<file path="src/rtl/id_ex_stage_pkg.sv">
// id_ex_stage_pkg: shared ALUOp encodings, control-vector type and width defaults for the ID/EX stage.
package id_ex_stage_pkg;
    localparam int XLEN_DEF   = 32;
    localparam int REG_AW_DEF = 5;

    typedef enum logic [1:0] {
        ALUOP_ADD    = 2'b00,
        ALUOP_BRANCH = 2'b01,
        ALUOP_RTYPE  = 2'b10,
        ALUOP_ITYPE  = 2'b11
    } aluop_e;

    typedef struct packed {
        logic   regwrite;
        logic   memtoreg;
        logic   memread;
        logic   memwrite;
        logic   alusrc;
        aluop_e aluop;
    } ctrl_t;

    localparam ctrl_t CTRL_BUBBLE = '{regwrite: 1'b0, memtoreg: 1'b0, memread: 1'b0,
                                      memwrite: 1'b0, alusrc: 1'b0, aluop: ALUOP_ADD};
endpackage

</file>
<file path="src/rtl/id_ex_stage_hazard_detect.sv">
// id_ex_stage_hazard_detect: combinational load-use detection between the load held in EX and the instruction in ID.
module id_ex_stage_hazard_detect #(
    parameter int REG_AW = 5
) (
    input  logic              i_ex_valid,
    input  logic              i_ex_memread,
    input  logic [REG_AW-1:0] i_ex_rd,
    input  logic              i_id_valid,
    input  logic              i_id_use_rs1,
    input  logic [REG_AW-1:0] i_id_rs1,
    input  logic              i_id_use_rs2,
    input  logic [REG_AW-1:0] i_id_rs2,
    output logic              o_stall
);
    logic w_rs1_hit;
    logic w_rs2_hit;

    assign w_rs1_hit = i_id_use_rs1 && (i_id_rs1 == i_ex_rd);
    assign w_rs2_hit = i_id_use_rs2 && (i_id_rs2 == i_ex_rd);
    // x0 is never written, so a load targeting it cannot create a dependency
    assign o_stall   = i_ex_valid && i_ex_memread && (i_ex_rd != '0) && i_id_valid && (w_rs1_hit || w_rs2_hit);
endmodule

</file>
<file path="src/rtl/id_ex_stage.sv">
// id_ex_stage: ID/EX pipeline register with load-use bubble insertion, hold and flush.
// Define ID_EX_PERF_EN to add stall_cnt_o / flush_cnt_o performance counters.
module id_ex_stage
    import id_ex_stage_pkg::*;
#(
    parameter int XLEN   = XLEN_DEF,
    parameter int REG_AW = REG_AW_DEF
) (
    input  logic              clk_i,
    input  logic              rst_i,
    input  logic              hold_i,
    input  logic              flush_i,
    input  logic              id_valid_i,
    input  logic              id_regwrite_i,
    input  logic              id_memtoreg_i,
    input  logic              id_memread_i,
    input  logic              id_memwrite_i,
    input  logic              id_alusrc_i,
    input  logic [1:0]        id_aluop_i,
    input  logic [9:0]        id_funct_i,
    input  logic [REG_AW-1:0] id_rs1_i,
    input  logic [REG_AW-1:0] id_rs2_i,
    input  logic [REG_AW-1:0] id_rd_i,
    input  logic              id_use_rs1_i,
    input  logic              id_use_rs2_i,
    input  logic [XLEN-1:0]   id_rs1data_i,
    input  logic [XLEN-1:0]   id_rs2data_i,
    input  logic [XLEN-1:0]   id_imm_i,
    output logic              ex_valid_o,
    output logic              ex_regwrite_o,
    output logic              ex_memtoreg_o,
    output logic              ex_memread_o,
    output logic              ex_memwrite_o,
    output logic              ex_alusrc_o,
    output logic [1:0]        ex_aluop_o,
    output logic [9:0]        ex_funct_o,
    output logic [REG_AW-1:0] ex_rs1_o,
    output logic [REG_AW-1:0] ex_rs2_o,
    output logic [REG_AW-1:0] ex_rd_o,
    output logic [XLEN-1:0]   ex_rs1data_o,
    output logic [XLEN-1:0]   ex_rs2data_o,
    output logic [XLEN-1:0]   ex_imm_o,
    output logic              stall_o
`ifdef ID_EX_PERF_EN
    ,
    output logic [31:0]       stall_cnt_o,
    output logic [31:0]       flush_cnt_o
`endif
);
    logic              r_valid;
    ctrl_t             r_ctrl;
    logic [9:0]        r_funct;
    logic [REG_AW-1:0] r_rs1;
    logic [REG_AW-1:0] r_rs2;
    logic [REG_AW-1:0] r_rd;
    logic [XLEN-1:0]   r_rs1data;
    logic [XLEN-1:0]   r_rs2data;
    logic [XLEN-1:0]   r_imm;
    ctrl_t             w_id_ctrl;
    logic              w_stall;

    // an invalid ID slot must never carry live control into EX
    assign w_id_ctrl = id_valid_i ? '{regwrite: id_regwrite_i, memtoreg: id_memtoreg_i,
                                      memread: id_memread_i, memwrite: id_memwrite_i,
                                      alusrc: id_alusrc_i, aluop: aluop_e'(id_aluop_i)}
                                  : CTRL_BUBBLE;

    id_ex_stage_hazard_detect #(.REG_AW(REG_AW)) u_hazard (
        .i_ex_valid  (r_valid),
        .i_ex_memread(r_ctrl.memread),
        .i_ex_rd     (r_rd),
        .i_id_valid  (id_valid_i),
        .i_id_use_rs1(id_use_rs1_i),
        .i_id_rs1    (id_rs1_i),
        .i_id_use_rs2(id_use_rs2_i),
        .i_id_rs2    (id_rs2_i),
        .o_stall     (w_stall)
    );

    always_ff @(posedge clk_i or negedge rst_i) begin
        if (!rst_i) begin
            r_valid   <= 1'b0;
            r_ctrl    <= CTRL_BUBBLE;
            r_funct   <= '0;
            r_rs1     <= '0;
            r_rs2     <= '0;
            r_rd      <= '0;
            r_rs1data <= '0;
            r_rs2data <= '0;
            r_imm     <= '0;
        end else if (!hold_i) begin
            if (flush_i || w_stall) begin
                r_valid   <= 1'b0;
                r_ctrl    <= CTRL_BUBBLE;
                r_funct   <= '0;
                r_rs1     <= '0;
                r_rs2     <= '0;
                r_rd      <= '0;
                r_rs1data <= '0;
                r_rs2data <= '0;
                r_imm     <= '0;
            end else begin
                r_valid   <= id_valid_i;
                r_ctrl    <= w_id_ctrl;
                r_funct   <= id_funct_i;
                r_rs1     <= id_rs1_i;
                r_rs2     <= id_rs2_i;
                r_rd      <= id_rd_i;
                r_rs1data <= id_rs1data_i;
                r_rs2data <= id_rs2data_i;
                r_imm     <= id_imm_i;
            end
        end
    end

`ifdef ID_EX_PERF_EN
    logic [31:0] r_stall_cnt;
    logic [31:0] r_flush_cnt;

    always_ff @(posedge clk_i or negedge rst_i) begin
        if (!rst_i) begin
            r_stall_cnt <= '0;
            r_flush_cnt <= '0;
        end else if (!hold_i) begin
            r_stall_cnt <= r_stall_cnt + {31'd0, w_stall};
            r_flush_cnt <= r_flush_cnt + {31'd0, flush_i};
        end
    end

    assign stall_cnt_o = r_stall_cnt;
    assign flush_cnt_o = r_flush_cnt;
`endif

    assign ex_valid_o    = r_valid;
    assign ex_regwrite_o = r_ctrl.regwrite;
    assign ex_memtoreg_o = r_ctrl.memtoreg;
    assign ex_memread_o  = r_ctrl.memread;
    assign ex_memwrite_o = r_ctrl.memwrite;
    assign ex_alusrc_o   = r_ctrl.alusrc;
    assign ex_aluop_o    = r_ctrl.aluop;
    assign ex_funct_o    = r_funct;
    assign ex_rs1_o      = r_rs1;
    assign ex_rs2_o      = r_rs2;
    assign ex_rd_o       = r_rd;
    assign ex_rs1data_o  = r_rs1data;
    assign ex_rs2data_o  = r_rs2data;
    assign ex_imm_o      = r_imm;
    assign stall_o       = w_stall;
endmodule
</file>
<file path="config.mk">
export PLATFORM = asap7
export DESIGN_NAME = id_ex_stage
export DESIGN_NICKNAME = d
export VERILOG_FILES = /design/src/rtl/id_ex_stage_pkg.sv /design/src/rtl/id_ex_stage_hazard_detect.sv /design/src/rtl/id_ex_stage.sv
export SDC_FILE = /design/constraint.sdc
export NUM_CORES = 1
export LEC_CHECK = 0
export BUFFER_PORTS_ARGS = -buffer_cell BUFx2_ASAP7_75t_R
export CORE_UTILIZATION = 40
export CORNER = BC
export DETAILED_ROUTE_END_ITERATION = 6
export PLACE_DENSITY_LB_ADDON = 0.1
export RECOVER_POWER = 50
export SLEW_MARGIN = 20
export SYNTH_ARGS = -nofsm -noshare
export SYNTH_HDL_FRONTEND = slang
export SYNTH_HIERARCHICAL = 1
export SYNTH_MINIMUM_KEEP_SIZE = 0
export SYNTH_SLANG_ARGS = --single-unit
</file>
<file path="constraint.sdc">
# times in ps, capacitances in fF
create_clock -name clk_i -period 220 [get_ports clk_i]
set_input_delay 11 -clock clk_i [delete_from_list [all_inputs] [get_ports clk_i]]
set_output_delay 11 -clock clk_i [all_outputs]
set_load 2 [all_outputs]
</file>
==> results.cfg, run 1 <==
[status]
status = finished with violations
violations = setup timing

[timing]
hold_ws_ps = 1.85
min_period_ps = 230
rsz0062_at_grt = true
worst_slack_ps = -9.92
worst_slew_pin_slew_ps = 211
fin_crit_sh_pct = 105
hold_viol = 0
maxSlewHeadroom_pct = 34.1
fin_worst_skew_ps = 5.16
slew_violations = 0
max_freq_mhz = 4350
finalSetupViolCount = 115

[drt]
drc = 0
ant_nets = 0
m4WireLength_um = 300
via_count = 8769
wl_m3_um = 1330
dr.pass1.iters = 4
wirelength_um = 2690
drtIter0Drc = 168
wl_per_cell_um = 1.81
wl_m2_um = 922
viasPerCell = 5.90

[clock_tree]
clk_path_buf_depth = 2
clock_sinks = 129
root_buffer = BUFx4
cts_max_level = 4
cts_tree = built
cts_made_buffers = 17
clk_latency_ps = 63
clk_pin_slew_worst_paths_ps = 12

[hold_path]
hold_path.class = input port to register
holdCritStartpoint = id_rs2_i[3]

[critical_path]
worstSetupStartpoint = ex_rd_o[3]
critPathLaunchType = register
cp-end-kind = register
crit_fanout = 13
critPathRequiredTime_ps = 274
reg2reg_from = ex_rd_o[3]
crit_arrival_ps = 284
critPathKind = register to register

[finish]
final_cells = 1487
final_cell_area_um2 = 147
num-nets-final = 1501
drive_gt1_share_pct = 61.3
diodes = 0
area_delta_synth_final_pct = 69.8
finalCoreUtilization_pct = 68.8

[grt]
grt.total_usage_pct = 10.3
first_global_vias = 7584
overflow = 0
grt_pass1_wl_um = 3700
grt_max_degree = 130

[synthesis]
synthTopCellsByCount = DFFASRHQNx1 (129), INVx1 (129), AND3x1 (124)
synth_top_cell_area_share_pct = 56.6
synth_largest_area_cell = DFFASRHQNx1
synth_async_sr_flop_share_pct = 100
synth_seq_area_share_pct = 56.6
yosysWarnings = 33
synth-seq-cells = 129
synth_ff_type = DFFASRHQNx1
synth_area_leaders = DFFASRHQNx1 (57%), AO21x2 (14%), AND3x1 (13%)
synthCells = 579
avgSynthCellArea_um2 = 0.149
syn_area_um2 = 86.5
ys_types = 18

[power]
power_density_mw_per_mm2 = 15500
ir_drop_mv = 5.13
leakage_nw = 73.7

[place]
place_area_um2 = 112
post-place-cells = 1056
dp_hpwl_um = 1570
io_buffers = 264
place_congestion = 0.559

[die]
start_util_pct = 40.5
ios = 265
die_w_um = 16.7
core_area_um2 = 213
dieHeight_um = 16.7
dieArea_um2 = 279
rows = 54

[flow_run]
maxCapViolCount = 0
==> worst max-delay path, cell delays in order (launching register included) <==
cell and delay [ps]:
DFFASRHQNx1 42, INVx2 14, XNOR2x1 19, AND4x1 23, AND3x1 18, OA21x2 20
NOR2x2 16, BUFx6f 18, BUFx6f 16, AND3x1 14, AO21x2 18
==> per-stage QoR <==
step           power [W]  setup WS (ps)  TNS (ps)
6_report         0.00228          -9.92      -441
3_3_place_gp     0.00119          -1.22     -6.22
2_1_floorplan    0.00102           5.28         0
5_1_grt          0.00234          -15.2     -1228
3_5_place_dp     0.00119         -0.702     -1.10
4_1_cts          0.00221          -5.71      -233
==> timing repair <==
| item | CTS | global route |
|---|---|---|
| gates cloned | 0 | 4 |
| endpoints found under the hold margin | 162 | 129 |
| setup buffers | 2 | 3 |
| gates resized for setup | 1 | 15 |
| endpoints found under the setup margin | 97 | 129 |
| hold buffers | 220 | 170 |
| pin swaps | 0 | 35 |
==> area by class of cell <==
class,count,area [um^2]
fillers,1091,66.5
clock inverters,11,0.962
tie cells,129,5.64
repair buffers,682,51.3
multi-input cells,277,27.1
well taps,108,3.15
clock buffers,21,4.02
inverters,130,5.77
flip-flops and latches,129,48.9
==> final timing paths <==
path / endpoint / slack (ps) / depth (start not counted)
worst min register to register: ex_alusrc_o / 49 / 2
worst max-delay path: ex_imm_o[21] / -10 / 10
max in group asynchronous: ex_funct_o[9] / 164 / 5
worst min-delay path: ex_rs2_o[3] / 2 / 5
worst max register to register: ex_imm_o[21] / -10 / 10
min in group asynchronous: ex_imm_o[28] / 19 / 5
==> per-layer routing <==
metal	vias to the layer above	GRT usage (%)
M7	-	0
M3	644	20.0
M5	2	3.75
M2	4654	22.5
M1	3289	-
M6	0	0
M4	180	4.54
==> kinds of logic after synthesis <==
logic type | count (synthesis) | synth area share, %
buffers and inverters | 173 | 12.2
and+or+nand+nor | 136 | 14.0
AOI/OAI and AO/OA | 130 | 15.2
DFF | 129 | 56.6
xor gates and xnor gates | 10 | 1.99
other | 1 | 0.0506
==> state kept, by name, summed over array words and instances (netlist names) <==
name           flops
ex_memread_o       1
ex_memwrite_o      1
ex_regwrite_o      1
ex_imm_o          32
ex_aluop_o         2
ex_rs2data_o      32
ex_alusrc_o        1
ex_rs1data_o      32
ex_funct_o        10
ex_rs2_o           5
ex_rs1_o           5
ex_memtoreg_o      1
ex_valid_o         1
ex_rd_o            5
==> power by group <==
| group | internal, W | switching [W] |
|---|---|---|
| sequential | 0.000698 | 0.0000214 |
| clock | 0.000535 | 0.000393 |
| combinational | 0.000343 | 0.000287 |
| total | 0.00158 | 0.000702 |
==> cell usage in the layout (no fill, tap or decap) <==
master and instances:
INVx3 4, BUFx8 2, AND3x1 124, INVx2 6
INVx5 4, AO21x1 9, BUFx6f 11, BUFx10 16
INVx4 3, XNOR2x2 2, INVx1 124, BUFx4 1
AO21x2 120, TIEHIx1 129, BUFx12 1, NOR2x2 2
OA21x2 1, OR5x1 1, DFFASRHQNx1 129, BUFx3 12
AND4x1 10, BUFx12f 3, BUFx2 657, XNOR2x1 8
Note: power is estimated with default switching activity, not from simulation.
==> run 2: changes to the inputs <==
--- a/config.mk
+++ b/config.mk
@@ -6,7 +6,8 @@
 export NUM_CORES = 1
 export LEC_CHECK = 0
 export BUFFER_PORTS_ARGS = -buffer_cell BUFx2_ASAP7_75t_R
-export CORE_UTILIZATION = 40
+export CORE_MARGIN = 2.5
+export CORE_UTILIZATION = 50
 export CORNER = BC
 export DETAILED_ROUTE_END_ITERATION = 6
 export PLACE_DENSITY_LB_ADDON = 0.1
==> run 2 against run 1 <==
Effect of this change: the run still ends with setup timing unresolved; cell area is 0.33% higher; worst setup slack worse by 14 ps; largest power group unchanged; hold slack worse by 1.3 ps; sequential cell count stayed put; clock power is 7.3% higher; count of clock-buffer cells in the layout is 5 higher; via count is 9.6% higher.
==> results.cfg, run 2 (synthesized netlist as in run 1, its figures left out) <==
[drt]
dr.pass1.iters = 4
wirelength_um = 3540
via_count = 9607
wl_per_cell_um = 2.41
drtIter0Drc = 268
ant_nets = 0
viasPerCell = 6.54
drc = 0

[timing]
hold_ws_ps = 0.596
slew_violations = 0
fin_worst_skew_ps = 5.79
rsz0062_at_grt = true
worst_slack_ps = -24.1
worst_slew_pin_slew_ps = 189
max_freq_mhz = 4100
min_period_ps = 244
finalSetupViolCount = 130
hold_viol = 0
fin_crit_sh_pct = 111
maxSlewHeadroom_pct = 40.8

[critical_path]
critPathKind = register to register
crit_arrival_ps = 290
crit_fanout = 5
critPathRequiredTime_ps = 266
critPathLaunchType = register
cp-end-kind = register

[grt]
grt.total_usage_pct = 10.4
grt_pass1_wl_um = 4250
grt_max_degree = 86
first_global_vias = 7741
overflow = 0

[power]
ir_drop_mv = 6.70
intPower_w = 0.00168
finalPower_w = 0.00238
pwr-share-seq_pct = 30.4
leakage_nw = 74.7
swShare_pct = 29.5
p_sw_w = 0.000701
clkPwrFrac_pct = 41.9
power_frac_comb_pct = 27.7
power_density_mw_per_mm2 = 16100

[place]
io_buffers = 264
place_area_um2 = 111
place_congestion = 0.567
dp_hpwl_um = 1970
dp_slack_ps = -3.04

[die]
ios = 265
die_w_um = 18.1
rows = 47
start_util_pct = 52.1
dieArea_um2 = 329
core_area_um2 = 166
dieHeight_um = 18.1

[finish]
num-nets-final = 1498
regArea_um2 = 48.9
multi_input_area_um2 = 27.0
n_fill_cell = 527
drive_gt1_share_pct = 61.1
final_cell_area_um2 = 147
area_delta_synth_final_pct = 70.4
layout_common_cells = BUFx2 (659), DFFASRHQNx1 (129), TIEHIx1 (129)
diodes = 0
finalCoreUtilization_pct = 88.8
final_common_cell = BUFx2

[clock_tree]
clock_sinks = 129
clk_latency_ps = 63
root_buffer = BUFx4
cts_made_buffers = 17
cts_tree = built
clk_pin_slew_worst_paths_ps = 11
clk_path_buf_depth = 2
cts_max_level = 4

[status]
status = finished with violations
violations = setup timing

[flow_run]
maxCapViolCount = 0

[hold_path]
hold_path.class = input port to register
==> run 2: cell count changes in the layout (fill, tap and decap cells not counted), sizes merged <==
cell  delta
INV      -5
BUF      +3
NOR2     -1
==> run 2: layout make-up <==
cell class / count / area share, %
clock buffer: 26 / 3.33
clock inverter: 6 / 0.336
inverter: 130 / 3.91
multi-input combinational: 276 / 18.3
sequential: 129 / 33.2
tap: 94 / 1.86
tie: 129 / 3.83
timing repair buffer: 680 / 35.2
==> run 2: power by group through the flow <==
| stage | registers, W | clock network [W] | logic, W |
|---|---|---|---|
| 3_3_place_gp | 0.000732 | 0 | 0.000460 |
| 5_1_grt | 0.000724 | 0.00103 | 0.000679 |
| 3_5_place_dp | 0.000733 | 0 | 0.000464 |
| 4_1_cts | 0.000720 | 0.000993 | 0.000551 |
| 2_1_floorplan | 0.000730 | 0 | 0.000292 |
| 6_report | 0.000722 | 0.000996 | 0.000659 |
==> run 2: path summary, 6_finish.rpt <==
path | from | cells after the start | to | slack [ps]
worst max register to register | ex_rd_o[4] | 10 | ex_rs2data_o[18] | -24
worst max-delay path | ex_rd_o[4] | 10 | ex_rs2data_o[18] | -24
worst min register to register | ex_rs2data_o[24] | 2 | ex_rs2data_o[24] | 50
min in group asynchronous | rst_i | 5 | ex_imm_o[19] | 19
max in group asynchronous | rst_i | 5 | ex_imm_o[5] | 150
worst min-delay path | id_rs2_i[4] | 5 | ex_rs2_o[4] | 0.6
==> run 2: routing by layer <==
metal / part of all wire [%] / global-route usage (%) / wire (um) / vias up
M7: 0 / 0 / 0 / -
M6: 0 / 0 / 0 / 4
M5: 6.7 / 4.66 / 237 / 4
M4: 18 / 6.79 / 629 / 198
M3: 49 / 20.2 / 1730 / 1171
M2: 27 / 19.4 / 945 / 4949
M1: - / - / - / 3281
==> run 2: stage by stage <==
stage | setup TNS (ps) | instances
after floorplan | 0 | 707
after global placement | 0 | 1039
after detailed placement | -34.5 | 1039
after CTS | -335 | 1286
after global routing | -2475 | 1470
final | -2204 | 1470
==> run 2: repair_timing <==
item | CTS | global route
setup buffers | 0 | 4
hold endpoints to repair | 170 | 129
endpoints found under the setup margin | 103 | 130
hold buffers | 215 | 175
gates resized for setup | 1 | 17
pin swaps | 0 | 29
cloned | 0 | 6
==> run 2: critical path, stage by stage (launching register included) <==
cell and delay [ps]:
DFFASRHQNx1 44, INVx2 12, BUFx3 16, OR5x1 32
AND4x1 15, OA21x2 16, NOR2x2 18, BUFx6f 19
BUFx10 18, AND3x1 19, AO21x2 14
==> run 3: changes to the inputs <==
--- a/config.mk
+++ b/config.mk
@@ -12,6 +12,7 @@
 export DETAILED_ROUTE_END_ITERATION = 6
 export PLACE_DENSITY_LB_ADDON = 0.1
 export RECOVER_POWER = 50
+export SETUP_SLACK_MARGIN = 20.0
 export SLEW_MARGIN = 20
 export SYNTH_ARGS = -nofsm -noshare
 export SYNTH_HDL_FRONTEND = slang
==> run 3 against run 2 <==
Effect of this change: the run still ends with setup timing unresolved; sequential cell count unchanged; total power decreased by 0.71%; routed wire length decreased by 0.93%; sequential share of layout area increased by 0.38 points; global-route usage decreased by 0.078 points; combinational power decreased by 2%; cell area decreased by 1.1%; clock skew decreased by 2.5 ps; clock power about the same; sequential power about the same; largest power group unchanged.
==> results.cfg, run 3 (synthesized netlist as in run 1, its figures left out) <==
[status]
status = finished with violations
violations = setup timing

[clock_tree]
clk_pin_slew_worst_paths_ps = 11
cts_tree = built
cts_made_buffers = 17
clk_latency_ps = 61
clock_sinks = 129
root_buffer = BUFx4
cts_max_level = 4
clk_path_buf_depth = 2

[place]
place_congestion = 0.555
place_area_um2 = 111
dp_hpwl_um = 1980
dp_slack_ps = -3.28
io_buffers = 264

[timing]
max_freq_mhz = 4170
hold_viol = 0
worst_slack_ps = -19.8
maxSlewHeadroom_pct = 22.8
worst_slew_pin_slew_ps = 247
rsz0062_at_grt = true
fin_crit_sh_pct = 109
fin_worst_skew_ps = 3.24
min_period_ps = 240
slew_violations = 0
finalSetupViolCount = 129
tns_ps = -1524

[finish]
final_common_cell = BUFx2
n_fill_cell = 559
final_cell_area_um2 = 146
finalCoreUtilization_pct = 87.8
drive_gt1_share_pct = 61.0
multi_input_area_um2 = 27.0
regArea_um2 = 48.9
diodes = 0
num-nets-final = 1493
area_delta_synth_final_pct = 68.5
layout_common_cells = BUFx2 (658), DFFASRHQNx1 (129), TIEHIx1 (129)

[critical_path]
crit_fanout = 33
crit_arrival_ps = 295
reg2reg_slack_ps = -20
critPathLaunchType = register
cp-end-kind = register
critPathRequiredTime_ps = 275
critPathKind = register to register

[drt]
viasPerCell = 6.40
wl_m3_um = 1800
m4WireLength_um = 554
via_count = 9379
wl_m2_um = 860
ant_nets = 0
wirelength_um = 3510
dr.pass1.iters = 4
wl_per_cell_um = 2.40
drc = 0
drtIter0Drc = 230

[grt]
first_global_vias = 7718
grt.total_usage_pct = 10.3
overflow = 0
grt_max_degree = 100
grt_pass1_wl_um = 4210

[die]
start_util_pct = 52.1
die_w_um = 18.1
ios = 265
core_area_um2 = 166
dieHeight_um = 18.1
dieArea_um2 = 329
rows = 47

[power]
intPower_w = 0.00166
power_density_mw_per_mm2 = 16200
power_frac_comb_pct = 27.3
swShare_pct = 29.6
pwr-share-seq_pct = 30.6
ir_drop_mv = 7.44
leakage_nw = 73.0
p_sw_w = 0.000699
clkPwrFrac_pct = 42.1

[flow_run]
maxCapViolCount = 0

[hold_path]
hold_path.class = input port to register
run 3: stage by stage:
| stage | cells | hold WS (ps) | total power [W] |
|---|---|---|---|
| after global placement | 1037 | 24.6 | 0.00119 |
| after CTS | 1288 | -28.3 | 0.00226 |
| after floorplan | 707 | -5.90 | 0.00102 |
| after global routing | 1465 | 0.0378 | 0.00241 |
| after detailed placement | 1037 | 25.9 | 0.00119 |
| final | 1465 | 1.77 | 0.00236 |
run 3: critical path: stages (launching register included):
cell         delay [ps]
DFFASRHQNx1          44
INVx2                15
XNOR2x1              17
AND4x1               23
AND3x1               18
OA21x2               20
NOR2x2               18
BUFx10               26
AND3x1               21
AO21x2               19
run 3: cell type report:
class | count | share of cell area [%]
Tap cell | 94 | 1.88
Clock inverter | 6 | 0.340
Tie cell | 129 | 3.87
Multi-Input combinational cell | 276 | 18.5
Inverter | 130 | 3.95
Timing Repair Buffer | 675 | 34.5
Sequential cell | 129 | 33.6
Clock buffer | 26 | 3.34
run 3: path summary, 6_finish.rpt:
check / startpoint / to / depth (start not counted)
setup / recovery: ex_rd_o[2] / ex_funct_o[3] / 9
hold / removal: id_rs2_i[4] / ex_rs2_o[4] / 5
setup reg to reg: ex_rd_o[2] / ex_funct_o[3] / 9
hold reg to reg: ex_rs1_o[3] / ex_rs1_o[3] / 2
max in group asynchronous: rst_i / ex_funct_o[4] / 5
min in group asynchronous: rst_i / ex_rs2data_o[6] / 5
run 3: what timing repair did:
item,4_1_cts,5_1_grt
resized for setup,2,6
setup endpoints to repair,129,130
pin swaps,9,9
setup buffers,3,3
gates cloned,0,1
endpoints found under the hold margin,173,129
hold buffers,216,173
run 3: power by group through the flow:
stage	clock, W	combinational (W)	sequential [W]
6_report	0.000993	0.000645	0.000722
5_1_grt	0.00102	0.000666	0.000724
4_1_cts	0.000989	0.000552	0.000720
3_5_place_dp	0	0.000461	0.000732
3_3_place_gp	0	0.000457	0.000732
2_1_floorplan	0	0.000293	0.000730
run 3: routing by layer:
layer  up-vias  global-route usage, %  share of wire [%]
M7           -                      0                  0
M6           2                      0                  0
M5           4                   4.35                8.5
M4         212                   6.51                 16
M3        1115                   21.5                 51
M2        4778                   18.0                 25
M1        3268                      -                  -
